### config.mk
export PLATFORM = asap7
export DESIGN_NAME = cam_pix_packer
export DESIGN_NICKNAME = d
export VERILOG_FILES = /design/src/rtl/img_cap_pkg.sv /design/src/rtl/sync_fifo_fwft.sv /design/src/rtl/cam_pix_packer.sv
export SDC_FILE = /design/constraint.sdc
export NUM_CORES = 1
export LEC_CHECK = 0
export BUFFER_PORTS_ARGS = -buffer_cell BUFx2_ASAP7_75t_R
export CORE_AREA = 1 1 34.7 34.9
export CORNER = WC
export CTS_BUF_LIST = BUFx4_ASAP7_75t_R
export DETAILED_ROUTE_END_ITERATION = 16
export DIE_AREA = 0 0 35.7 35.9
export PLACE_DENSITY = 0.44
export SYNTH_ARGS = -nofsm -noshare
export SYNTH_HDL_FRONTEND = slang
export SYNTH_SLANG_ARGS = --single-unit
### constraint.sdc
# times in ps, capacitances in fF
create_clock -name clk -period 470 [get_ports clk]
set_clock_uncertainty 20 [all_clocks]
set_input_delay 70.5 -clock clk [delete_from_list [all_inputs] [get_ports clk]]
set_output_delay 70.5 -clock clk [all_outputs]
set_load 0.5 [all_outputs]
### src/rtl/img_cap_pkg.sv
//------------------------------------------------------------------------------
// img_cap_pkg
//   Shared definitions for the camera capture path: capture FSM encoding,
//   memory word width, pad byte, default frame geometry and small helpers
//   that build the 32-bit memory word from pixel content.
//
//   No ports (package).
//------------------------------------------------------------------------------
package img_cap_pkg;

    // Capture FSM encoding (2 bits, also visible on the debug state output).
    typedef enum logic [1:0] {
        S_IDLE   = 2'd0,
        S_SYNC   = 2'd1,
        S_ACTIVE = 2'd2,
        S_DRAIN  = 2'd3
    } cap_state_t;

    // Width of one word handed to the frame-buffer write port.
    localparam int PIX_WORD_W = 32;

    // Upper byte of every word; pixels are 24-bit RGB.
    localparam logic [7:0] PAD_BYTE = 8'h00;

    // Default frame geometry (VGA).
    localparam int FRAME_W_DEF       = 640;
    localparam int FRAME_H_DEF       = 480;
    localparam int PIX_PER_FRAME_DEF = FRAME_W_DEF * FRAME_H_DEF;

    // Memory word from camera bytes: {pad, R, G, B}.
    function automatic logic [PIX_WORD_W-1:0] pack_rgb(
        input logic [7:0] r,
        input logic [7:0] g,
        input logic [7:0] b
    );
        return {PAD_BYTE, r, g, b};
    endfunction

    // Memory word from a 24-bit generated pattern value.
    function automatic logic [PIX_WORD_W-1:0] pack_pattern(
        input logic [23:0] v
    );
        return {PAD_BYTE, v};
    endfunction

endpackage

### src/rtl/sync_fifo_fwft.sv
//------------------------------------------------------------------------------
// sync_fifo_fwft
//   Single-clock FIFO with a registered output stage. Storage holds DEPTH
//   entries; the output register holds one more, so the total capacity is
//   DEPTH+1 words. A pushed word always lands in storage first and moves to
//   the output register on the following edge.
//
//   Handshake (o_valid/i_rdy): a word transfers on a clock edge where both
//   o_valid and i_rdy are high. While o_valid is high and i_rdy is low, o_data
//   is held and o_valid stays high. o_valid falls only after a transfer (or on
//   reset). One transfer per cycle is possible.
//
// Ports:
//   clk      in   clock
//   rst_n    in   asynchronous active-low reset
//   i_push   in   write request for i_data
//   i_data   in   W   write data
//   o_drop   out  push this cycle is rejected (storage full, no pop)
//   i_rdy    in   consumer accepts o_data
//   o_valid  out  o_data valid
//   o_data   out  W   head word
//   o_empty  out  nothing stored, output register empty
//   o_full   out  storage full and output register occupied
//------------------------------------------------------------------------------
module sync_fifo_fwft #(
    parameter int W     = 32,
    parameter int DEPTH = 16,
    parameter int AW    = 4
) (
    input  logic         clk,
    input  logic         rst_n,
    input  logic         i_push,
    input  logic [W-1:0] i_data,
    output logic         o_drop,
    input  logic         i_rdy,
    output logic         o_valid,
    output logic [W-1:0] o_data,
    output logic         o_empty,
    output logic         o_full
);

    logic [W-1:0] r_mem [DEPTH];
    // Extra MSB on each pointer separates full from empty.
    logic [AW:0]  r_wr_ptr;
    logic [AW:0]  r_rd_ptr;
    logic         r_out_valid;
    logic [W-1:0] r_out_data;

    logic w_mem_empty;
    logic w_mem_full;
    logic w_out_load;
    logic w_mem_pop;
    logic w_mem_push;

    always_comb begin
        w_mem_empty = (r_wr_ptr == r_rd_ptr);
        w_mem_full  = (r_wr_ptr[AW] != r_rd_ptr[AW]) &&
                      (r_wr_ptr[AW-1:0] == r_rd_ptr[AW-1:0]);
        // Output register can take a new word when empty or being consumed.
        w_out_load  = !r_out_valid || i_rdy;
        w_mem_pop   = w_out_load && !w_mem_empty;
        // A full store still accepts a push when its head leaves this cycle.
        w_mem_push  = i_push && (!w_mem_full || w_mem_pop);
    end

    always_ff @(posedge clk or negedge rst_n) begin
        if (!rst_n) begin
            r_wr_ptr    <= '0;
            r_rd_ptr    <= '0;
            r_out_valid <= 1'b0;
            r_out_data  <= '0;
        end else begin
            if (w_mem_push) begin
                r_wr_ptr <= r_wr_ptr + 1'b1;
            end
            if (w_mem_pop) begin
                r_rd_ptr   <= r_rd_ptr + 1'b1;
                r_out_data <= r_mem[r_rd_ptr[AW-1:0]];
            end
            if (w_out_load) begin
                r_out_valid <= !w_mem_empty;
            end
        end
    end

    // Storage array needs no reset; pointers define its contents.
    always_ff @(posedge clk) begin
        if (w_mem_push) begin
            r_mem[r_wr_ptr[AW-1:0]] <= i_data;
        end
    end

    assign o_drop  = i_push && !w_mem_push;
    assign o_valid = r_out_valid;
    assign o_data  = r_out_data;
    assign o_empty = w_mem_empty && !r_out_valid;
    assign o_full  = w_mem_full && r_out_valid;

endmodule

### src/rtl/cam_pix_packer.sv
//------------------------------------------------------------------------------
// cam_pix_packer
//   Samples a byte-serial camera stream (vsync/href qualified, bytes R,G,B),
//   assembles 24-bit pixels, pads them to 32-bit words {8'h00,R,G,B} and
//   queues them for the frame-buffer write port. Reports frame completion,
//   pixel count mismatch and FIFO overflow.
//
//   Build option: define CAM_PIX_PACKER_TST_PATT_EN to let tst_mode replace
//   the camera bytes with a per-frame incrementing 24-bit pattern.
//
//   Write handshake: a word transfers on a clock edge with wr_req && wr_rdy;
//   wr_data is held while wr_req && !wr_rdy; wr_req never drops without a
//   transfer except on reset; back-to-back transfers are allowed.
//
// Ports:
//   clk         in   system clock
//   reset       in   asynchronous active-low reset
//   cap_en      in   capture enable (level)
//   pix_valid   in   pix_data qualifier
//   pix_data    in   8  camera byte
//   vsync       in   high = vertical blanking
//   href        in   high = active line
//   tst_mode    in   pattern select (only with CAM_PIX_PACKER_TST_PATT_EN)
//   wr_rdy      in   downstream accepts a word
//   wr_req      out  wr_data valid
//   wr_data     out  32 {8'h00,R,G,B}
//   frame_done  out  one-cycle pulse after a frame has fully drained
//   frame_err   out  sticky: a frame's pixel count differed from PIX_PER_FRAME
//   overflow    out  sticky: a pixel was dropped on a full FIFO
//   busy        out  FSM not idle
//   dbg_state   out  2  current FSM state (cap_state_t encoding)
//------------------------------------------------------------------------------
module cam_pix_packer
    import img_cap_pkg::*;
#(
    parameter int FIFO_DEPTH    = 16,
    parameter int FIFO_AW       = 4,
    parameter int PIX_PER_FRAME = PIX_PER_FRAME_DEF,
    parameter int CNT_W         = 19
) (
    input  logic                  clk,
    input  logic                  reset,
    input  logic                  cap_en,
    input  logic                  pix_valid,
    input  logic [7:0]            pix_data,
    input  logic                  vsync,
    input  logic                  href,
    input  logic                  tst_mode,
    input  logic                  wr_rdy,
    output logic                  wr_req,
    output logic [PIX_WORD_W-1:0] wr_data,
    output logic                  frame_done,
    output logic                  frame_err,
    output logic                  overflow,
    output logic                  busy,
    output logic [1:0]            dbg_state
);

    localparam logic [CNT_W-1:0] LP_PPF = CNT_W'(PIX_PER_FRAME);

    cap_state_t r_state;
    cap_state_t w_state_nxt;

    logic                  r_vsync_d;
    logic                  r_vs_vld;
    logic [1:0]            r_phase;
    logic [7:0]            r_byte_r;
    logic [7:0]            r_byte_g;
    logic [CNT_W-1:0]      r_pix_cnt;
    logic                  r_push;
    logic [PIX_WORD_W-1:0] r_push_data;
    logic                  r_frame_done;
    logic                  r_frame_err;
    logic                  r_overflow;

    logic                  w_vs_fall;
    logic                  w_vs_rise;
    logic                  w_accept;
    logic                  w_pix_done;
    logic                  w_clr_flags;
    logic                  w_frame_start;
    logic                  w_drain_done;
    logic                  w_fifo_empty;
    logic                  w_drop;
    logic                  w_unused_full;
    logic [PIX_WORD_W-1:0] w_pix_word;

    // r_vs_vld masks the first cycle after reset, when r_vsync_d is not yet
    // a real sample of vsync.
    always_comb begin
        w_vs_fall  = r_vs_vld && r_vsync_d && !vsync;
        w_vs_rise  = r_vs_vld && !r_vsync_d && vsync;
        w_accept   = (r_state == S_ACTIVE) && href && pix_valid;
        w_pix_done = w_accept && (r_phase == 2'd2);
    end

    //--------------------------------------------------------------------------
    // FSM
    //--------------------------------------------------------------------------
    always_ff @(posedge clk or negedge reset) begin
        if (!reset) begin
            r_state <= S_IDLE;
        end else begin
            r_state <= w_state_nxt;
        end
    end

    always_comb begin
        w_state_nxt   = r_state;
        w_clr_flags   = 1'b0;
        w_frame_start = 1'b0;
        w_drain_done  = 1'b0;
        case (r_state)
            S_IDLE: begin
                if (cap_en) begin
                    w_clr_flags = 1'b1;
                    w_state_nxt = S_SYNC;
                end
            end
            S_SYNC: begin
                if (!cap_en) begin
                    w_state_nxt = S_IDLE;
                end else if (w_vs_fall) begin
                    w_frame_start = 1'b1;
                    w_state_nxt   = S_ACTIVE;
                end
            end
            S_ACTIVE: begin
                // cap_en is not looked at here: a started frame always finishes.
                if (w_vs_rise) begin
                    w_state_nxt = S_DRAIN;
                end
            end
            S_DRAIN: begin
                // r_push covers a pixel completed in the last active cycle
                // that has not reached the FIFO yet.
                if (w_fifo_empty && !r_push) begin
                    w_drain_done = 1'b1;
                    w_state_nxt  = cap_en ? S_SYNC : S_IDLE;
                end
            end
            default: begin
                w_state_nxt = S_IDLE;
            end
        endcase
    end

    //--------------------------------------------------------------------------
    // Pixel word content
    //--------------------------------------------------------------------------
`ifdef CAM_PIX_PACKER_TST_PATT_EN
    logic [23:0] r_tp_cnt;

    always_ff @(posedge clk or negedge reset) begin
        if (!reset) begin
            r_tp_cnt <= '0;
        end else if (w_frame_start) begin
            r_tp_cnt <= '0;
        end else if (w_pix_done) begin
            r_tp_cnt <= r_tp_cnt + 24'd1;
        end
    end

    always_comb begin
        w_pix_word = tst_mode ? pack_pattern(r_tp_cnt)
                              : pack_rgb(r_byte_r, r_byte_g, pix_data);
    end
`else
    logic w_unused_tst;
    assign w_unused_tst = tst_mode;

    always_comb begin
        w_pix_word = pack_rgb(r_byte_r, r_byte_g, pix_data);
    end
`endif

    //--------------------------------------------------------------------------
    // Capture datapath and status flags
    //--------------------------------------------------------------------------
    always_ff @(posedge clk or negedge reset) begin
        if (!reset) begin
            r_vsync_d    <= 1'b0;
            r_vs_vld     <= 1'b0;
            r_phase      <= 2'd0;
            r_byte_r     <= '0;
            r_byte_g     <= '0;
            r_pix_cnt    <= '0;
            r_push       <= 1'b0;
            r_push_data  <= '0;
            r_frame_done <= 1'b0;
            r_frame_err  <= 1'b0;
            r_overflow   <= 1'b0;
        end else begin
            r_vsync_d <= vsync;
            r_vs_vld  <= 1'b1;

            // Byte phase; href low drops any partial pixel.
            if (w_frame_start) begin
                r_phase <= 2'd0;
            end else if (r_state == S_ACTIVE) begin
                if (!href) begin
                    r_phase <= 2'd0;
                end else if (pix_valid) begin
                    r_phase <= (r_phase == 2'd2) ? 2'd0 : r_phase + 2'd1;
                end
            end

            if (w_accept && (r_phase == 2'd0)) begin
                r_byte_r <= pix_data;
            end
            if (w_accept && (r_phase == 2'd1)) begin
                r_byte_g <= pix_data;
            end

            // Completed pixel is staged one cycle, then pushed.
            r_push <= w_pix_done;
            if (w_pix_done) begin
                r_push_data <= w_pix_word;
            end

            // Counts dropped pixels too; saturates at all-ones.
            if (w_frame_start) begin
                r_pix_cnt <= '0;
            end else if (w_pix_done && (r_pix_cnt != {CNT_W{1'b1}})) begin
                r_pix_cnt <= r_pix_cnt + 1'b1;
            end

            r_frame_done <= w_drain_done;

            if (w_clr_flags) begin
                r_frame_err <= 1'b0;
            end else if (w_drain_done && (r_pix_cnt != LP_PPF)) begin
                r_frame_err <= 1'b1;
            end

            if (w_clr_flags) begin
                r_overflow <= 1'b0;
            end else if (w_drop) begin
                r_overflow <= 1'b1;
            end
        end
    end

    //--------------------------------------------------------------------------
    // Word FIFO
    //--------------------------------------------------------------------------
    sync_fifo_fwft #(
        .W     (PIX_WORD_W),
        .DEPTH (FIFO_DEPTH),
        .AW    (FIFO_AW)
    ) u_fifo (
        .clk     (clk),
        .rst_n   (reset),
        .i_push  (r_push),
        .i_data  (r_push_data),
        .o_drop  (w_drop),
        .i_rdy   (wr_rdy),
        .o_valid (wr_req),
        .o_data  (wr_data),
        .o_empty (w_fifo_empty),
        .o_full  (w_unused_full)
    );

    assign frame_done = r_frame_done;
    assign frame_err  = r_frame_err;
    assign overflow   = r_overflow;
    assign busy       = (r_state != S_IDLE);
    assign dbg_state  = r_state;

endmodule

### asap7_excerpts/config.mk
# Some lines of asap7/config.mk
# The design's config.mk overrides what is set with ?=.
export DONT_USE_CELLS          = *x1p*_ASAP7* *xp*_ASAP7*
export DONT_USE_CELLS          += SDF* ICG*
export MIN_ROUTING_LAYER       ?= M2
export MIN_CLK_ROUTING_LAYER   ?= M4
export MAX_ROUTING_LAYER       ?= M7
### asap7_excerpts/tech.lef
# Some lines of asap7/lef/asap7_tech_1x_201209.lef
LAYER M1
  TYPE ROUTING ;
  DIRECTION VERTICAL ;
  PITCH 0.036 ;
  WIDTH 0.018 ;
END M1
LAYER M2
  TYPE ROUTING ;
  DIRECTION HORIZONTAL ;
  WIDTH 0.018 ;
  PITCH 0.045 0.036 ;
END M2
LAYER M3
  TYPE ROUTING ;
  DIRECTION VERTICAL ;
  PITCH 0.036 ;
  WIDTH 0.018 ;
END M3
LAYER M4
  TYPE ROUTING ;
  DIRECTION HORIZONTAL ;
  PITCH 0.048 ;
  WIDTH 0.024 ;
END M4
LAYER M5
  TYPE ROUTING ;
  DIRECTION VERTICAL ;
  PITCH 0.048 ;
  WIDTH 0.024 ;
END M5
LAYER M6
  TYPE ROUTING ;
  DIRECTION HORIZONTAL ;
  PITCH 0.064 ;
  WIDTH 0.032 ;
END M6
LAYER M7
  TYPE ROUTING ;
  DIRECTION VERTICAL ;
  PITCH 0.064 ;
  WIDTH 0.032 ;
  TYPE ROUTING ;
  DIRECTION VERTICAL ;
END M7
# Some lines of asap7/lef/asap7sc7p5t_28_R_1x_220121a.lef
SITE asap7sc7p5t
  CLASS CORE ;
  SIZE 0.054 BY 0.270 ;
END asap7sc7p5t
### asap7_excerpts/setRC.tcl
# Some lines of asap7/setRC.tcl
# Resistance in kohm and capacitance in fF, per um of wire. Final timing uses extracted values instead.
set_layer_rc -layer M2 -resistance 4.62311E-02 -capacitance 1.84542E-01
set_layer_rc -layer M3 -resistance 3.63251E-02 -capacitance 1.53955E-01
set_layer_rc -layer M4 -resistance 2.03083E-02 -capacitance 1.89434E-01
set_layer_rc -layer M5 -resistance 1.93005E-02 -capacitance 1.71593E-01
set_layer_rc -layer M6 -resistance 1.18619E-02 -capacitance 1.76146E-01
set_layer_rc -layer M7 -resistance 1.25311E-02 -capacitance 1.47030E-01
set_wire_rc -signal -resistance 3.23151E-02 -capacitance 1.73323E-01
set_wire_rc -clock -resistance 5.13971E-02 -capacitance 1.44549E-01
### asap7_excerpts/cells.lib
/* Excerpt of the cell library that the flow read, with its values unchanged. Cells: for some kinds
   of gate, the type with the most instances after synthesis of the first run. It also covers part
   of the worst setup path after synthesis of the first run. Some of that path's arcs have their
   delay table, in full. Units and nominal conditions, the same in each file, are given once. Other
   cells, attributes and tables are omitted. */
/* asap7/lib/NLDM/asap7sc7p5t_AO_RVT_SS_nldm_211120.lib.gz */
library (asap7sc7p5t_AO_RVT_SS_nldm_211120) {
  delay_model : table_lookup;
  capacitive_load_unit (1,ff);
  leakage_power_unit : "1pW";
  time_unit : "1ps";
  voltage_unit : "1V";
  nom_temperature : 100;
  nom_voltage : 0.63;
  operating_conditions (PVT_0P63V_100C) {
    process : 1;
    temperature : 100;
    voltage : 0.63;
  }
  cell (AOI21x1_ASAP7_75t_R) {
    area : 0.11664;
    leakage_power () {
      value : 1808.77;
    }
    pin (Y) {
      direction : output;
      function : "(!A1 * !B) + (!A2 * !B)";
      max_capacitance : 23.04;
    }
    pin (A1) {
      direction : input;
      capacitance : 1.02945;
      rise_capacitance : 1.02081;
      fall_capacitance : 1.02945;
    }
    pin (A2) {
      direction : input;
      capacitance : 0.885352;
      rise_capacitance : 0.885352;
      fall_capacitance : 0.883103;
    }
    pin (B) {
      direction : input;
      capacitance : 1.06635;
      rise_capacitance : 1.06635;
      fall_capacitance : 1.06424;
    }
  }
}
/* asap7/lib/NLDM/asap7sc7p5t_INVBUF_RVT_SS_nldm_220122.lib.gz */
library (asap7sc7p5t_INVBUF_RVT_SS_nldm_211120) {
  lu_table_template (delay_template_7x7_x1) {
    variable_1 : input_net_transition;
    variable_2 : total_output_net_capacitance;
  }
  cell (BUFx2_ASAP7_75t_R) {
    area : 0.0729;
    pin (Y) {
      direction : output;
      function : "A";
      max_capacitance : 92.16;
      timing () {
        related_pin : "A";
        timing_sense : positive_unate;
        timing_type : combinational;
        cell_rise (delay_template_7x7_x1) {
          index_1 ("5, 10, 20, 40, 80, 160, 320");
          index_2 ("1.44, 2.88, 5.76, 11.52, 23.04, 46.08, 92.16");
          values ( \
            "24.4071, 29.7048, 39.3654, 58.0474, 95.0163, 168.819, 316.285", \
            "26.3042, 31.6256, 41.1868, 59.9505, 96.839, 170.67, 318.201", \
            "29.897, 35.1704, 44.8399, 63.53, 100.531, 174.337, 321.807", \
            "36.702, 41.9959, 51.6744, 70.2806, 107.291, 181.112, 328.579", \
            "46.8935, 52.3365, 62.1418, 80.8792, 117.768, 191.583, 339.081", \
            "60.9308, 66.7068, 76.5867, 95.437, 132.318, 205.994, 353.48", \
            "79.8397, 86.3696, 96.8407, 115.442, 152.355, 226.391, 373.977" \
          );
        }
      }
    }
    pin (A) {
      direction : input;
      capacitance : 0.5065;
      rise_capacitance : 0.5065;
      fall_capacitance : 0.506375;
    }
  }
}
/* asap7/lib/NLDM/asap7sc7p5t_OA_RVT_SS_nldm_211120.lib.gz */
library (asap7sc7p5t_OA_RVT_SS_nldm_211120) {
  lu_table_template (delay_template_7x7_x1) {
    variable_1 : input_net_transition;
    variable_2 : total_output_net_capacitance;
  }
  cell (OAI21x1_ASAP7_75t_R) {
    area : 0.11664;
    pin (Y) {
      direction : output;
      function : "(!A1 * !A2) + (!B)";
      max_capacitance : 46.08;
      timing () {
        related_pin : "A2";
        timing_sense : negative_unate;
        timing_type : combinational;
        cell_rise (delay_template_7x7_x1) {
          index_1 ("5, 10, 20, 40, 80, 160, 320");
          index_2 ("0.72, 1.44, 2.88, 5.76, 11.52, 23.04, 46.08");
          values ( \
            "15.0176, 19.6374, 28.8024, 47.0691, 83.5024, 156.346, 302.021", \
            "16.3733, 20.9956, 30.1969, 48.4706, 84.9119, 157.78, 303.42", \
            "18.913, 23.5581, 32.7193, 51.0865, 87.5827, 160.341, 305.983", \
            "23.016, 28.2691, 37.8724, 56.1437, 92.663, 165.4, 311.097", \
            "28.5238, 35.1494, 46.5346, 66.335, 102.907, 175.657, 321.127", \
            "35.9965, 44.2445, 58.6975, 82.664, 122.738, 195.824, 341.827", \
            "45.8572, 56.72, 75.1071, 105.351, 154.094, 237.068, 381.341" \
          );
        }
      }
    }
    pin (A1) {
      direction : input;
      capacitance : 1.02824;
      rise_capacitance : 1.02824;
      fall_capacitance : 1.01848;
    }
    pin (A2) {
      direction : input;
      capacitance : 0.874367;
      rise_capacitance : 0.874367;
      fall_capacitance : 0.872499;
    }
    pin (B) {
      direction : input;
      capacitance : 1.16756;
      rise_capacitance : 1.16664;
      fall_capacitance : 1.16756;
    }
  }
}
/* asap7/lib/NLDM/asap7sc7p5t_SEQ_RVT_SS_nldm_220123.lib */
library (asap7sc7p5t_SEQ_RVT_SS_nldm_220123) {
  cell (DFFHQNx1_ASAP7_75t_R) {
    area : 0.2916;
    leakage_power () {
      value : 3148.24;
    }
    pin (QN) {
      direction : output;
      function : "IQN";
      max_capacitance : 46.08;
    }
    pin (CLK) {
      direction : input;
      capacitance : 0.446638;
      rise_capacitance : 0.446567;
      fall_capacitance : 0.446638;
    }
    pin (D) {
      direction : input;
      capacitance : 0.524726;
      rise_capacitance : 0.524726;
      fall_capacitance : 0.518657;
    }
    ff (IQN,IQNN) {
      clocked_on : "CLK";
      next_state : "!D";
    }
  }
}
/* asap7/lib/NLDM/asap7sc7p5t_SIMPLE_RVT_SS_nldm_211120.lib.gz */
library (asap7sc7p5t_SIMPLE_RVT_SS_nldm_211120) {
  lu_table_template (delay_template_7x7_x1) {
    variable_1 : input_net_transition;
    variable_2 : total_output_net_capacitance;
  }
  cell (AND2x2_ASAP7_75t_R) {
    area : 0.08748;
    leakage_power () {
      value : 2258.46;
    }
    pin (Y) {
      direction : output;
      function : "(A * B)";
      max_capacitance : 92.16;
    }
    pin (A) {
      direction : input;
      capacitance : 0.447496;
      rise_capacitance : 0.447496;
      fall_capacitance : 0.437154;
    }
    pin (B) {
      direction : input;
      capacitance : 0.490388;
      rise_capacitance : 0.489888;
      fall_capacitance : 0.490388;
    }
  }
  cell (OR3x1_ASAP7_75t_R) {
    area : 0.08748;
    pin (Y) {
      direction : output;
      function : "(A) + (B) + (C)";
      max_capacitance : 46.08;
      timing () {
        related_pin : "A";
        timing_sense : positive_unate;
        timing_type : combinational;
        cell_fall (delay_template_7x7_x1) {
          index_1 ("5, 10, 20, 40, 80, 160, 320");
          index_2 ("0.72, 1.44, 2.88, 5.76, 11.52, 23.04, 46.08");
          values ( \
            "40.2782, 45.7847, 54.8203, 70.3233, 98.9317, 154.837, 266.233", \
            "41.0128, 46.5391, 55.5728, 71.062, 99.6926, 155.596, 266.997", \
            "43.2267, 48.7517, 57.772, 73.2835, 101.901, 157.831, 269.216", \
            "48.7704, 54.2611, 63.2867, 78.7947, 107.433, 163.352, 274.741", \
            "58.1873, 64.1409, 73.3708, 89.0467, 117.685, 173.83, 285.179", \
            "71.2779, 77.2032, 86.6937, 102.781, 132.016, 187.896, 299.295", \
            "89.822, 96.1613, 106.068, 122.492, 151.865, 208.502, 320.693" \
          );
        }
      }
    }
    pin (A) {
      direction : input;
      capacitance : 0.549179;
      rise_capacitance : 0.549179;
      fall_capacitance : 0.548439;
    }
    pin (B) {
      direction : input;
      capacitance : 0.510903;
      rise_capacitance : 0.504309;
      fall_capacitance : 0.510903;
    }
    pin (C) {
      direction : input;
      capacitance : 0.511424;
      rise_capacitance : 0.50249;
      fall_capacitance : 0.511424;
    }
  }
}
* Word-level counts from Yosys, hierarchy flattened
Memory sizes are Yosys's and may differ from the RTL's. A register that Yosys moved wholly into a read port is not among the register bits.
Cells that the tools add are included.
Widths: inputs -> output; s select.
** Word-level totals
- Bits in registers :: 112
- RAM bits :: 384
- Bits of input ports :: 16
- Output and inout bits :: 39
- Word-level logic and storage cells :: 99
- Memories :: 1
** Memory list
- u_fifo.r_mem :: depth 16, bits a word 24, rd ports 1, clocked after memory_dff 1, write ports 1, RTL line sync_fifo_fwft.sv:42 : logic [W-1:0] r_mem [DEPTH];
** Operators by class
- Add/sub/neg operators :: 4
- Equal/unequal tests :: 15
- Multiplexer cells :: 27
- Reduce and logical (&&, ||, !) cells :: 36
** Operators by type and width (count)
- $mux 19 :: 2
- $ne 19x19->1 const B :: 2
- $mux 2 :: 10
- $add 19x1->19 const B :: 1
- $logic_and 1x1->1 :: 17
- $mux 1 :: 14
- $add 5x1->5 const B :: 2
- $reduce_bool 2->1 :: 5
- $logic_not 1->1 :: 8
- $pmux 2 s4 :: 1
- $eq 2x2->1 const B :: 3
- $ne 2x2->1 const B :: 3
- $eq 5x5->1 :: 1
- $eq 2x1->1 const B :: 2
- $eq 4x4->1 :: 1
- $logic_not 2->1 :: 2
- $reduce_and 4->1 :: 1
- $ne 3x2->1 const B :: 1
- $ne 3x3->1 const B :: 1
- $add 2x1->2 const B :: 1
- $logic_or 1x1->1 :: 2
- $reduce_and 2->1 :: 1
- $ne 1x1->1 :: 1

* Depth between registers and ports, before layout
Gate-level depths: netlist of the first run.
- Word-level depth :: 9
- Gate-level depth with buffers :: 9

* Modules after synthesis
A second synthesis of the first run with hierarchy kept.
** Second synthesis, totals
- Cells, all modules :: 3173
- Area total of the unflattened synthesis :: 425.546 µm²
** By module, submodules not included
- sync_fifo_fwft :: times used 1, cells an instance 2856, area each 377.739 µm², sequential area each 165.600 µm²
- cam_pix_packer :: times used 1, cells an instance 317, area each 47.808 µm², sequential area each 26.157 µm²

* Worst setup path after synthesis of the first run
Ideal clock, no wire load.
- Path kind :: flip-flop to flip-flop
- Start point :: register r_pix_cnt[0]
- End point :: register r_pix_cnt[5]
- Library setup time :: 33.3 ps
- Data arrival time :: 451.9 ps
- Required time :: 416.7 ps
- Path slack :: -35.1 ps
- Cell stages (with the launch flop) :: 8
- Buffers on the path :: 3
- Period minus slack after synthesis :: 505.1 ps
- Path through :: DFFASRHQNx1 OR5x1 BUFx2 OR3x1 OAI21x1 BUFx3 OA211x2 BUFx2
** On the way
- Longest elaborated chain between the ends :: 3
** Ends and longest elaborated chain
- start, declared :: RTL line cam_pix_packer.sv:69 : logic [CNT_W-1:0] r_pix_cnt;
- start signal, assigned :: RTL line cam_pix_packer.sv:225 : r_pix_cnt <= r_pix_cnt + 1'b1;
- $add 19x1->19 or $ne 19x19->1 (tied branches) :: RTL line cam_pix_packer.sv:225, cam_pix_packer.sv:224
- $mux 19 or $logic_and 1x1->1 (tied branches) :: RTL line cam_pix_packer.sv:224 : end else if (w_pix_done && (r_pix_cnt != {CNT_W{1'b1}})) begin
- $mux 19 or $reduce_bool 2->1 (tied branches)
Several ways; a longest one is shown, not always the timed one. The select of a mux whose other input is x is not followed.
A chain may end at the register's enable or synchronous reset.

* Worst setup path after layout of the first run
- Start point :: register u_fifo.r_wr_ptr[1]
- End point :: memory u_fifo.r_mem[7][12] (netlist name)
** On the way
- Longest elaborated chain between the ends :: 7
** Ends and longest elaborated chain
- start, declared :: RTL line sync_fifo_fwft.sv:44 : logic [AW:0] r_wr_ptr;
- start signal, assigned :: RTL line sync_fifo_fwft.sv:74 : r_wr_ptr <= r_wr_ptr + 1'b1;
- $eq 5x5->1 or $eq 4x4->1 (tied branches) :: RTL line sync_fifo_fwft.sv:56, sync_fifo_fwft.sv:58
- $logic_not 1->1 or $logic_and 1x1->1 (tied branches) :: RTL line sync_fifo_fwft.sv:61, sync_fifo_fwft.sv:57
- $logic_and 1x1->1 or $logic_not 1->1 (tied branches) :: RTL line sync_fifo_fwft.sv:61, sync_fifo_fwft.sv:63
- $logic_or 1x1->1 :: RTL line sync_fifo_fwft.sv:63 : w_mem_push = i_push && (!w_mem_full || w_mem_pop);
- $logic_and 1x1->1 :: RTL line sync_fifo_fwft.sv:63
- $mux 1 :: RTL line sync_fifo_fwft.sv:88 : if (w_mem_push) begin
- $mux 1 (not written as such) :: RTL line sync_fifo_fwft.sv:89 : r_mem[r_wr_ptr[AW-1:0]] <= i_data;
- end, declared :: RTL line sync_fifo_fwft.sv:42
Several ways; a longest one is shown, not always the timed one.

* The excerpt's cells in the synthesized netlist of the first run
** Instances and area
- AND2x2 :: count 597, area 52.226 µm²
- AOI21x1 :: count 403, area 47.006 µm²
- DFFHQNx1 :: count 384, area 111.974 µm²
- BUFx2 :: count 130, area 9.477 µm²
- OR3x1 :: count 27, area 2.362 µm²
- OAI21x1 :: count 16, area 1.866 µm²
- types not in the excerpt (30) :: count 820, area 113.360 µm²
- all cells :: count 2377, area 338.271 µm²

* Slew, load and delay along the worst setup path after synthesis of the first run
Ideal clock, no wire load.
** Start of the path
- Path kind :: flip-flop to flip-flop
- Clock arrival at the launching flip-flop :: 0.0 ps
** Arcs
- DFFASRHQNx1 :: arc CLK to QN, transitions rise to fall, slew at the input 0.0 ps, fanout 7, load 3.69 fF, cell delay 107.8 ps
- OR5x1 :: arc A to Y, transitions fall to fall, slew at the input 67.7 ps, fanout 1, load 0.51 fF, cell delay 69.6 ps
- BUFx2 :: arc A to Y, transitions fall to fall, slew at the input 24.2 ps, fanout 7, load 4.32 fF, cell delay 43.0 ps
- OR3x1 :: arc A to Y, transitions fall to fall, slew at the input 28.7 ps, fanout 5, load 2.98 fF, cell delay 60.7 ps
- OAI21x1 :: arc A2 to Y, transitions fall to rise, slew at the input 40.8 ps, fanout 6, load 4.74 fF, cell delay 49.9 ps
- BUFx3 :: arc A to Y, transitions rise to rise, slew at the input 79.8 ps, fanout 10, load 5.35 fF, cell delay 53.3 ps
- OA211x2 :: arc A1 to Y, transitions rise to rise, slew at the input 33.3 ps, fanout 1, load 0.51 fF, cell delay 42.2 ps
- BUFx2 :: arc A to Y, transitions rise to rise, slew at the input 16.5 ps, fanout 1, load 0.53 fF, cell delay 25.3 ps
** End of the path
- Data arrival time :: 451.9 ps
- Required time :: 416.7 ps
- Path slack :: -35.1 ps

==> results.toml, run 1 <==
[synth]
ys_seq_area_frac = 0.448
syn_avg_cell_area_um2 = 0.142
syn-cell-area_um2 = 338
ys.warnings.count = 1
ys.flop_type = "DFFHQNx1"
ys_types = 36
yosys-top-cells-area = "DFFHQNx1, AND2x2, AOI21x1"
yosysMostFrequentCell = "AND2x2"
ys_async_sr_fraction = 0.213
ys_ff_latch = 488
synth_top_area_share = 0.331
synthTopCellsByCount = "AND2x2, AOI21x1, DFFHQNx1"
yosysTopAreaCell = "DFFHQNx1"
synthCells = 2377

[placed_design]
dpl_cell_area_um2 = 375
gp_congestion = 0.547
io_buffers = 45
dp_hpwl_um = 5940

[grt]
grt_first_pass_wirelength_um = 13200
grt_util_all_layers = 0.0851
grt_max_degree = 51
gr-total-overflow = 0
first_global_vias = 21400

[floorplanning]
initial_core_util = 0.298
io_pins = 55
fp-row-count = 125
die_area_um2 = 1280
die_w_um = 35.7
core_um2 = 1140
die_h_um = 35.9

[worst_setup_path]
crit_fanout = 9
r2r_start = "u_fifo.r_wr_ptr[1]"
critPathArrivalTime_ps = 625
ff2ff_path_depth = 8
r2r-end = "u_fifo.r_mem[7][12]"
cp-end-kind = "flip-flop"
crit_type = "flip-flop to flip-flop"
cp.required_ps = 584
startpoint_type = "flip-flop"
reg2reg_slack_ps = -41

[power_and_ir_drop]
combPwrFrac = 0.306
power_switching_w = 0.000946
power_frac_seq = 0.401
vdd_drop_max_uv = 2600
p_clk_frac = 0.294
internal-power_w = 0.00183
switching_share = 0.340
leakagePower_nw = 6280
power.density_nw_per_um2 = 6840

[outcome]
status = "finished, violations left"
violations = "setup timing"

[sta]
period_needed_ps = 511
rsz0062_at_grt = "yes"
setup_ws_ps = -41.0
fin_crit_sh = 1.09
slew_headroom = 0.156
hold_viol_final = 0
fin_hold_ws_ps = 23.0
tns_ps = -11033
setup_viol = 434
worst_pin_slew_ps = 270
fmax_mhz = 1960
drv_slew = 0

[worst_hold_path]
whs_endpoint = "u_fifo.o_valid"
holdCritPathClass = "input pin to flip-flop"
hold_depth = 6
hold_start = "wr_rdy"

[cells_and_area]
nets = 2716
fin_area_um2 = 407
syn_to_final_growth_pct = 20.3
drive_gt1_frac = 0.442
diodes = 0

[drt]
drt-m2-wl_um = 4060
top_layer = "M5"
routed_via_density = 7.57
drcViolationCount = 0
routed-wl-m4_um = 521
ant_nets = 0
first_iter_violations = 404
wl_per_cell_um = 3.06
drt-pass1-iter-count = 3
num_vias = 23400
dr_wl_m3_um = 4670
wirelength_um = 9460

[clocking]
numCtsBuffers = 92
clk_latency_ps = 167
clk_pin_slew_worst_paths_ps = 29
htreeDepth = 3
root_buffer = "BUFx4"
clock-sinks = 488
cts_tree = "done"
cts_buffer_depth = 3

[job]
max_cap_violations = 0
-- worst max-delay path: stages (launching register included) --
cell	delay (ps)
DFFASRHQNx1	102
XOR2x2	59
OR4x2	30
BUFx6f	31
OAI21x1	25
BUFx6f	40
OR4x2	96
BUFx12f	42
AOI21x1	22
-- registers in the layout (all words and copies together) (netlist names) --
register,count
dbg_state,2
frame_err,1
r_phase,2
r_push,1
u_fifo.r_mem,384
r_pix_cnt,19
overflow,1
r_byte_g,8
r_byte_r,8
r_vs_vld,1
r_vsync_d,1
u_fifo.o_valid,1
u_fifo.r_rd_ptr,5
r_push_data,24
frame_done,1
u_fifo.r_wr_ptr,5
u_fifo.o_data,24
-- repair_timing --
action,CTS,global route
gates cloned,6,18
hold endpoints to repair,147,0
endpoints found under the setup margin,419,457
setup buffers,5,18
pin swaps,10,31
hold buffers,59,0
-- cell usage in the layout (no fill, tap or decap), types with 7 or more instances in the layout --
master	instances
AOI21x1	403
TIELOx1	8
BUFx4f	9
NOR2x1	17
BUFx2	182
AO22x2	7
AOI22x1	47
BUFx12f	28
BUFx3	21
AO21x1	204
AND2x4	307
OAI21x1	16
XOR2x2	7
OA21x2	22
TIEHIx1	105
AO22x1	41
AND3x1	37
OR4x1	10
INVx2	22
INVx1	48
DFFHQNx1	384
BUFx4	145
NAND2x1	55
AND4x1	14
OA31x2	24
OR3x1	23
NOR3x1	25
BUFx6f	93
DFFASRHQNx1	104
OA211x2	27
AND2x2	290
-- cell type report --
cell class	instances	area, um2
Inverter	53	2.49
Tie cell	113	4.94
Sequential cell	488	151
Clock buffer	145	14.8
Multi-Input combinational cell	1609	184
Clock inverter	25	1.57
Tap cell	313	9.13
Fill cell	5269	729
Timing Repair Buffer	343	38.6
-- routing by layer --
metal	GRT usage	vias to the layer above
M1	-	8563
M2	0.202	13700
M3	0.177	933
M4	0.0157	188
M5	0.0174	0
M6	0	0
M7	0	-
-- worst max-delay path by stage --
stage	from	endpoint	slack [ps]	cells after the start
3_5_place_dp	u_fifo.r_rd_ptr[0]	u_fifo.o_data[7]	-30	7
6_report	u_fifo.r_wr_ptr[1]	u_fifo.r_mem[7][12]	-41	8
4_1_cts	u_fifo.r_rd_ptr[0]	u_fifo.o_data[10]	-33	7
3_3_place_gp	u_fifo.r_rd_ptr[0]	u_fifo.o_data[10]	-28	7
2_1_floorplan	r_pix_cnt[0]	r_pix_cnt[5]	-29	7
5_1_grt	u_fifo.r_wr_ptr[3]	u_fifo.r_mem[7][12]	-50	8
-- through the flow --
| step | setup WS (ps) | util | instances | power, W |
|---|---|---|---|---|
| floorplan | -28.9 | - | 2488 | 0.00166 |
| global placement | -28.0 | 0.330 | 2814 | 0.00188 |
| detailed placement | -30.0 | 0.330 | 2814 | 0.00188 |
| CTS | -32.7 | 0.351 | 3054 | 0.00271 |
| global route | -50.3 | 0.358 | 3089 | 0.00288 |
| finish | -41.0 | 0.358 | 3089 | 0.00278 |
-- kinds of logic after synthesis --
kind of cell    Yosys count  synth area share
compound gates          793             0.268
flops                   488             0.448
xor+xnor                 14           0.00668
buf+inv                 278            0.0625
other cells               2          0.000259
simple gates            802             0.215
-- power groups by stage --
stage          registers, W  logic [W]  clock network (W)
2_1_floorplan       0.00114   0.000525                  0
3_3_place_gp        0.00115   0.000732                  0
3_5_place_dp        0.00115   0.000734                  0
4_1_cts             0.00111   0.000762           0.000832
5_1_grt             0.00112   0.000890           0.000874
6_report            0.00111   0.000851           0.000817
Power figures use the tool's default switching activity.
==> run 2, diff against run 1 <==
--- a/config.mk
+++ b/config.mk
@@ -6,12 +6,12 @@
 export NUM_CORES = 1
 export LEC_CHECK = 0
 export BUFFER_PORTS_ARGS = -buffer_cell BUFx2_ASAP7_75t_R
-export CORE_AREA = 1 1 34.7 34.9
+export CORE_AREA = 1 1 36.5 33.2
 export CORNER = WC
 export CTS_BUF_LIST = BUFx4_ASAP7_75t_R
 export DETAILED_ROUTE_END_ITERATION = 16
-export DIE_AREA = 0 0 35.7 35.9
-export PLACE_DENSITY = 0.44
+export DIE_AREA = 0 0 37.5 34.2
+export PLACE_DENSITY = 0.57
 export SYNTH_ARGS = -nofsm -noshare
 export SYNTH_HDL_FRONTEND = slang
 export SYNTH_SLANG_ARGS = --single-unit
==> run 2 against run 1 <==
- die area about the same
- non-clock buffer count decreased by 26
- fmax increased by 0.61%
- the run still ends with setup timing unresolved
- flip-flop and latch count unchanged
- sequential power about the same
- via count increased by 0.34%
- highest routed layer unchanged
- critical path type unchanged
- utilization decreased by 0.42 points
- combinational power decreased by 11%
- sequential share of layout area increased by 0.67 points
==> results.toml, run 2 (synthesis results as in run 1) <==
[placed_design]
gp_congestion = 0.553
dp_hpwl_um = 5640
io_buffers = 45
dpl_cell_area_um2 = 374

[job]
max_cap_violations = 0

[floorplanning]
die_w_um = 37.5
core_um2 = 1130
io_pins = 55
die_h_um = 34.2
initial_core_util = 0.300
die_area_um2 = 1280
fp-row-count = 118

[sta]
slew_headroom = 0.0368
period_needed_ps = 508
drv_slew = 0
fin_crit_sh = 1.08
worst_pin_slew_ps = 308
setup_viol = 406
fmax_mhz = 1970
hold_viol_final = 0
rsz0062_at_grt = "yes"
fin_hold_ws_ps = 22.7
tns_ps = -6948
setup_ws_ps = -37.9

[cells_and_area]
nets = 2687
fin_area_um2 = 400
fill_cells = 5020
diodes = 0
layout_commonest_cell = "AOI21x1"
largest_reg_flops = 384
layout_common_cells = "AOI21x1, DFFHQNx1, AND2x4"
drive_gt1_frac = 0.431
post-route-util = 0.354
syn_to_final_growth_pct = 18.2

[power_and_ir_drop]
leakagePower_nw = 6110
vdd_drop_max_uv = 2990
power_w = 0.00264
power.density_nw_per_um2 = 6610

[worst_setup_path]
critPathTopFamily = "compound AO/OA/AOI/OAI gates"
cp-end-kind = "flip-flop"
critPathArrivalTime_ps = 614
r2r_start = "u_fifo.r_rd_ptr[0]"
cp_num_cells = 8
crit_fanout = 40
r2r-end = "u_fifo.o_data[9]"
cpPeakStageDelay_ps = 104
crit_type = "flip-flop to flip-flop"
cpMaxStageDelayCell = "DFFASRHQNx1"
crit_chain = "BUFx6f > BUFx3 > BUFx10 > AND2x2 > AO21x1 > AO22x1 > NOR3x1 > OA31x2"
crit_end = "u_fifo.o_data[9]"
path_buf_inv = 3
startpoint_type = "flip-flop"
ff2ff_path_depth = 8
cp.required_ps = 576
cp-startpoint = "u_fifo.r_rd_ptr[0]"
reg2reg_slack_ps = -38

[outcome]
violations = "setup timing"
status = "finished, violations left"

[clocking]
htreeDepth = 3
clock-sinks = 488
clk_latency_ps = 163
numCtsBuffers = 87
cts_buffer_depth = 3
root_buffer = "BUFx4"
clk_pin_slew_worst_paths_ps = 27
cts_tree = "done"

[drt]
first_iter_violations = 350
routed_via_density = 7.75
num_vias = 23500
ant_nets = 0
wirelength_um = 8620
drt-pass1-iter-count = 4
drcViolationCount = 0
wl_per_cell_um = 2.84

[grt]
gr-total-overflow = 0
grt_first_pass_wirelength_um = 12600
first_global_vias = 21100
grt_util_all_layers = 0.0791
grt_max_degree = 60

[worst_hold_path]
holdCritPathClass = "input pin to flip-flop"
[run 2: metrics by stage]
stage               worst slack, ps  cells
global route                  -45.6   3029
global placement              -35.7   2793
CTS                           -17.4   3010
finish                        -37.9   3029
floorplan                     -28.9   2488
detailed placement            -35.6   2793
[run 2: where the power goes]
part / leakage [nW] / internal [W] / switching, W / total (W)
clock network: 242 / 0.000420 / 0.000355 / 0.000776
logic: 4300 / 0.000278 / 0.000472 / 0.000754
registers: 1570 / 0.00105 / 0.0000602 / 0.00111
total: 6110 / 0.00175 / 0.000887 / 0.00264
[run 2: how the worst min path moves through the flow]
stage	start	to	slack, ps	depth (start not counted)
floorplan	reset	dbg_state[0]	22	0
global placement	u_fifo.r_mem[8][21]	u_fifo.r_mem[8][21]	55	1
detailed placement	u_fifo.r_mem[4][9]	u_fifo.r_mem[4][9]	56	1
CTS	pix_data[3]	r_push_data[3]	0.1	5
global route	cap_en	frame_err	5	6
finish	cap_en	frame_err	23	6
[run 2: metal layers]
metal	track usage	wire length [um]	share of wire
M5	0.0153	217	0.025
M6	0	0	0
M7	0	0	0
M4	0.0221	809	0.094
M3	0.154	4080	0.47
M2	0.195	3510	0.41
[run 2: what timing repair did]
action / 4_1_cts / 5_1_grt
setup buffers: 4 / 9
pin swaps: 9 / 15
endpoints found under the setup margin: 420 / 422
gates cloned: 6 / 3
endpoints found under the hold margin: 109 / 13
hold buffers: 56 / 7
[run 2: tightest hold or removal path, stage by stage]
cell     delay [ps]
BUFx2            20
BUFx2            24
BUFx2            25
BUFx2            31
AND3x1           43
OAI21x1          16
[run 2: area by class of cell]
class                           count  area (um2)  area share
Multi-Input combinational cell   1611         184       0.460
Sequential cell                   488         151       0.379
Timing Repair Buffer              317        33.3      0.0833
Clock buffer                      141        14.4      0.0360
Tap cell                          296        8.63      0.0216
Tie cell                          113        4.94      0.0124
Inverter                           53        2.46     0.00616
Clock inverter                     10       0.685     0.00171
==> run 3, diff against run 2 <==
--- a/config.mk
+++ b/config.mk
@@ -6,12 +6,14 @@
 export NUM_CORES = 1
 export LEC_CHECK = 0
 export BUFFER_PORTS_ARGS = -buffer_cell BUFx2_ASAP7_75t_R
+export CELL_PAD_IN_SITES_DETAIL_PLACEMENT = 1
+export CELL_PAD_IN_SITES_GLOBAL_PLACEMENT = 2
 export CORE_AREA = 1 1 36.5 33.2
 export CORNER = WC
 export CTS_BUF_LIST = BUFx4_ASAP7_75t_R
 export DETAILED_ROUTE_END_ITERATION = 16
 export DIE_AREA = 0 0 37.5 34.2
-export PLACE_DENSITY = 0.57
+export PLACE_DENSITY = 0.72
 export SYNTH_ARGS = -nofsm -noshare
 export SYNTH_HDL_FRONTEND = slang
 export SYNTH_SLANG_ARGS = --single-unit
==> run 3 against run 2 <==
- the flow still finishes with violations (setup timing)
- hold slack better by 2.4 ps
- global-route usage up 0.55 points
- die area unchanged
- utilization up 0.24 points
- first-iteration DRC count down 4.9%
- largest cell class unchanged
- total power up 0.23%
- count of clock-buffer cells in the layout up 1
- worst setup slack worse by 6.6 ps
- sequential power about the same
- largest power group unchanged
- critical path type unchanged
==> results.toml, run 3 (synthesis results as in run 1) <==
[outcome]
status = "finished, violations left"
violations = "setup timing"

[grt]
first_global_vias = 21900
grt_first_pass_wirelength_um = 13300
grt_util_all_layers = 0.0846
grt_max_degree = 57
gr-total-overflow = 0

[worst_setup_path]
crit_type = "flip-flop to flip-flop"
crit_chain = "XOR2x2 > OR4x2 > BUFx6f > OAI21x1 > BUFx6f > OR4x2 > BUFx6f > AOI21x1"
path_common_cell = "BUFx6f"
startpoint_type = "flip-flop"
cpMaxStageDelayCell = "DFFASRHQNx1"
path_buf_inv = 3
cpPeakStageDelay_ps = 103
crit_fanout = 9
cp.required_ps = 591
critPathArrivalTime_ps = 635
critPathTopFamily = "simple AND/OR/NAND/NOR gates"
cp-end-kind = "flip-flop"

[drt]
wl_per_cell_um = 3.04
num_vias = 23400
ant_nets = 0
drcViolationCount = 0
drt-pass1-iter-count = 4
routed_via_density = 7.67
wirelength_um = 9250
first_iter_violations = 333

[clocking]
cts_tree = "done"
clk_latency_ps = 170
numCtsBuffers = 89
htreeDepth = 3
clock-sinks = 488
cts_buffer_depth = 3
clk_pin_slew_worst_paths_ps = 28
root_buffer = "BUFx4"

[floorplanning]
die_area_um2 = 1280
io_pins = 55
core_um2 = 1130
die_w_um = 37.5
initial_core_util = 0.300
fp-row-count = 118
die_h_um = 34.2

[sta]
setup_ws_ps = -44.5
worst_pin_slew_ps = 252
period_needed_ps = 515
fin_hold_ws_ps = 25.1
slew_headroom = 0.212
fin_crit_sh = 1.09
hold_viol_final = 0
drv_slew = 0
rsz0062_at_grt = "yes"
fmax_mhz = 1940
setup_viol = 422

[cells_and_area]
drive_gt1_frac = 0.437
post-route-util = 0.357
finalNonFillerCells = 3047
layout_common_cells = "AOI21x1, DFFHQNx1, AND2x4"
syn_to_final_growth_pct = 18.9
nets = 2700
fill_cells = 5957
multi_input_area_um2 = 184
layout_commonest_cell = "AOI21x1"
largest_reg_flops = 384
diodes = 0
seq_area_um2 = 151

[power_and_ir_drop]
vdd_drop_max_uv = 2330
leakagePower_nw = 6200
power.density_nw_per_um2 = 6580

[job]
max_cap_violations = 0

[placed_design]
dp_hpwl_um = 5890
gp_congestion = 0.550
place_inst = 2787
io_buffers = 45

[worst_hold_path]
holdCritPathClass = "input pin to flip-flop"
-- run 3: cell count changes in the layout (fill, tap and decap cells not counted), moves of 3 or more --
cell     change
OR4x2        +3
AND2x2       +4
BUFx2        -4
OR4x1        -5
BUFx6f      +14
INVx2        +4
BUFx3        +5
BUFx12f      +5
AND2x4       -4
BUFx4f       -5
-- run 3: tightest hold or removal path, stage by stage --
cell and delay (ps):
BUFx2 23, BUFx2 26, BUFx2 26, BUFx2 27
BUFx2 32, AO21x1 33
-- run 3: area by class of cell --
cell class              instances  area share
repair buffers                330      0.0890
flip-flops and latches        488       0.376
multi-input cells            1609       0.456
inverters                      53     0.00620
clock buffers                 142      0.0360
well taps                     296      0.0215
tie cells                     113      0.0123
clock inverters                16     0.00250
-- run 3: worst paths after layout --
| kind | from | end | slack [ps] | depth (start not counted) |
|---|---|---|---|---|
| worst max-delay path | u_fifo.r_rd_ptr[0] | u_fifo.r_mem[13][14] | -45 | 8 |
| worst min-delay path | pix_data[7] | r_push_data[7] | 25 | 6 |
| worst max register to register | u_fifo.r_rd_ptr[0] | u_fifo.r_mem[13][14] | -45 | 8 |
| worst min register to register | u_fifo.r_mem[14][3] | u_fifo.r_mem[14][3] | 55 | 1 |
| max in group asynchronous | reset | u_fifo.o_data[20] | 329 | 6 |
| min in group asynchronous | reset | r_pix_cnt[2] | 34 | 6 |
-- run 3: report_power, final --
group	switching [W]	internal (W)	total (W)
Combinational	0.000475	0.000263	0.000743
Clock	0.000367	0.000426	0.000793
Sequential	0.0000609	0.00105	0.00111
Total	0.000903	0.00174	0.00265
-- run 3: per-stage QoR --
stage	setup WS [ps]	power, W	TNS, ps	area, um2
global placement	-38.6	0.00185	-6826	374
finish	-44.5	0.00265	-11404	402
floorplan	-28.9	0.00166	-5091	364
CTS	-36.9	0.00266	-9876	399
detailed placement	-41.2	0.00185	-6940	374
global route	-50.0	0.00274	-15174	402
-- run 3: timing repair --
action,CTS,global route
setup buffers,12,6
endpoints found under the hold margin,143,2
hold buffers,58,2
endpoints found under the setup margin,424,464
pin swaps,5,17
gates cloned,13,13
-- run 3: routing by layer --
layer / part of all wire / global-route usage / wire length [um]
M7: 0 / 0 / 0
M6: 0 / 0 / 0
M5: 0.023 / 0.0170 / 215
M4: 0.069 / 0.0200 / 639
M3: 0.49 / 0.172 / 4500
M2: 0.42 / 0.203 / 3900
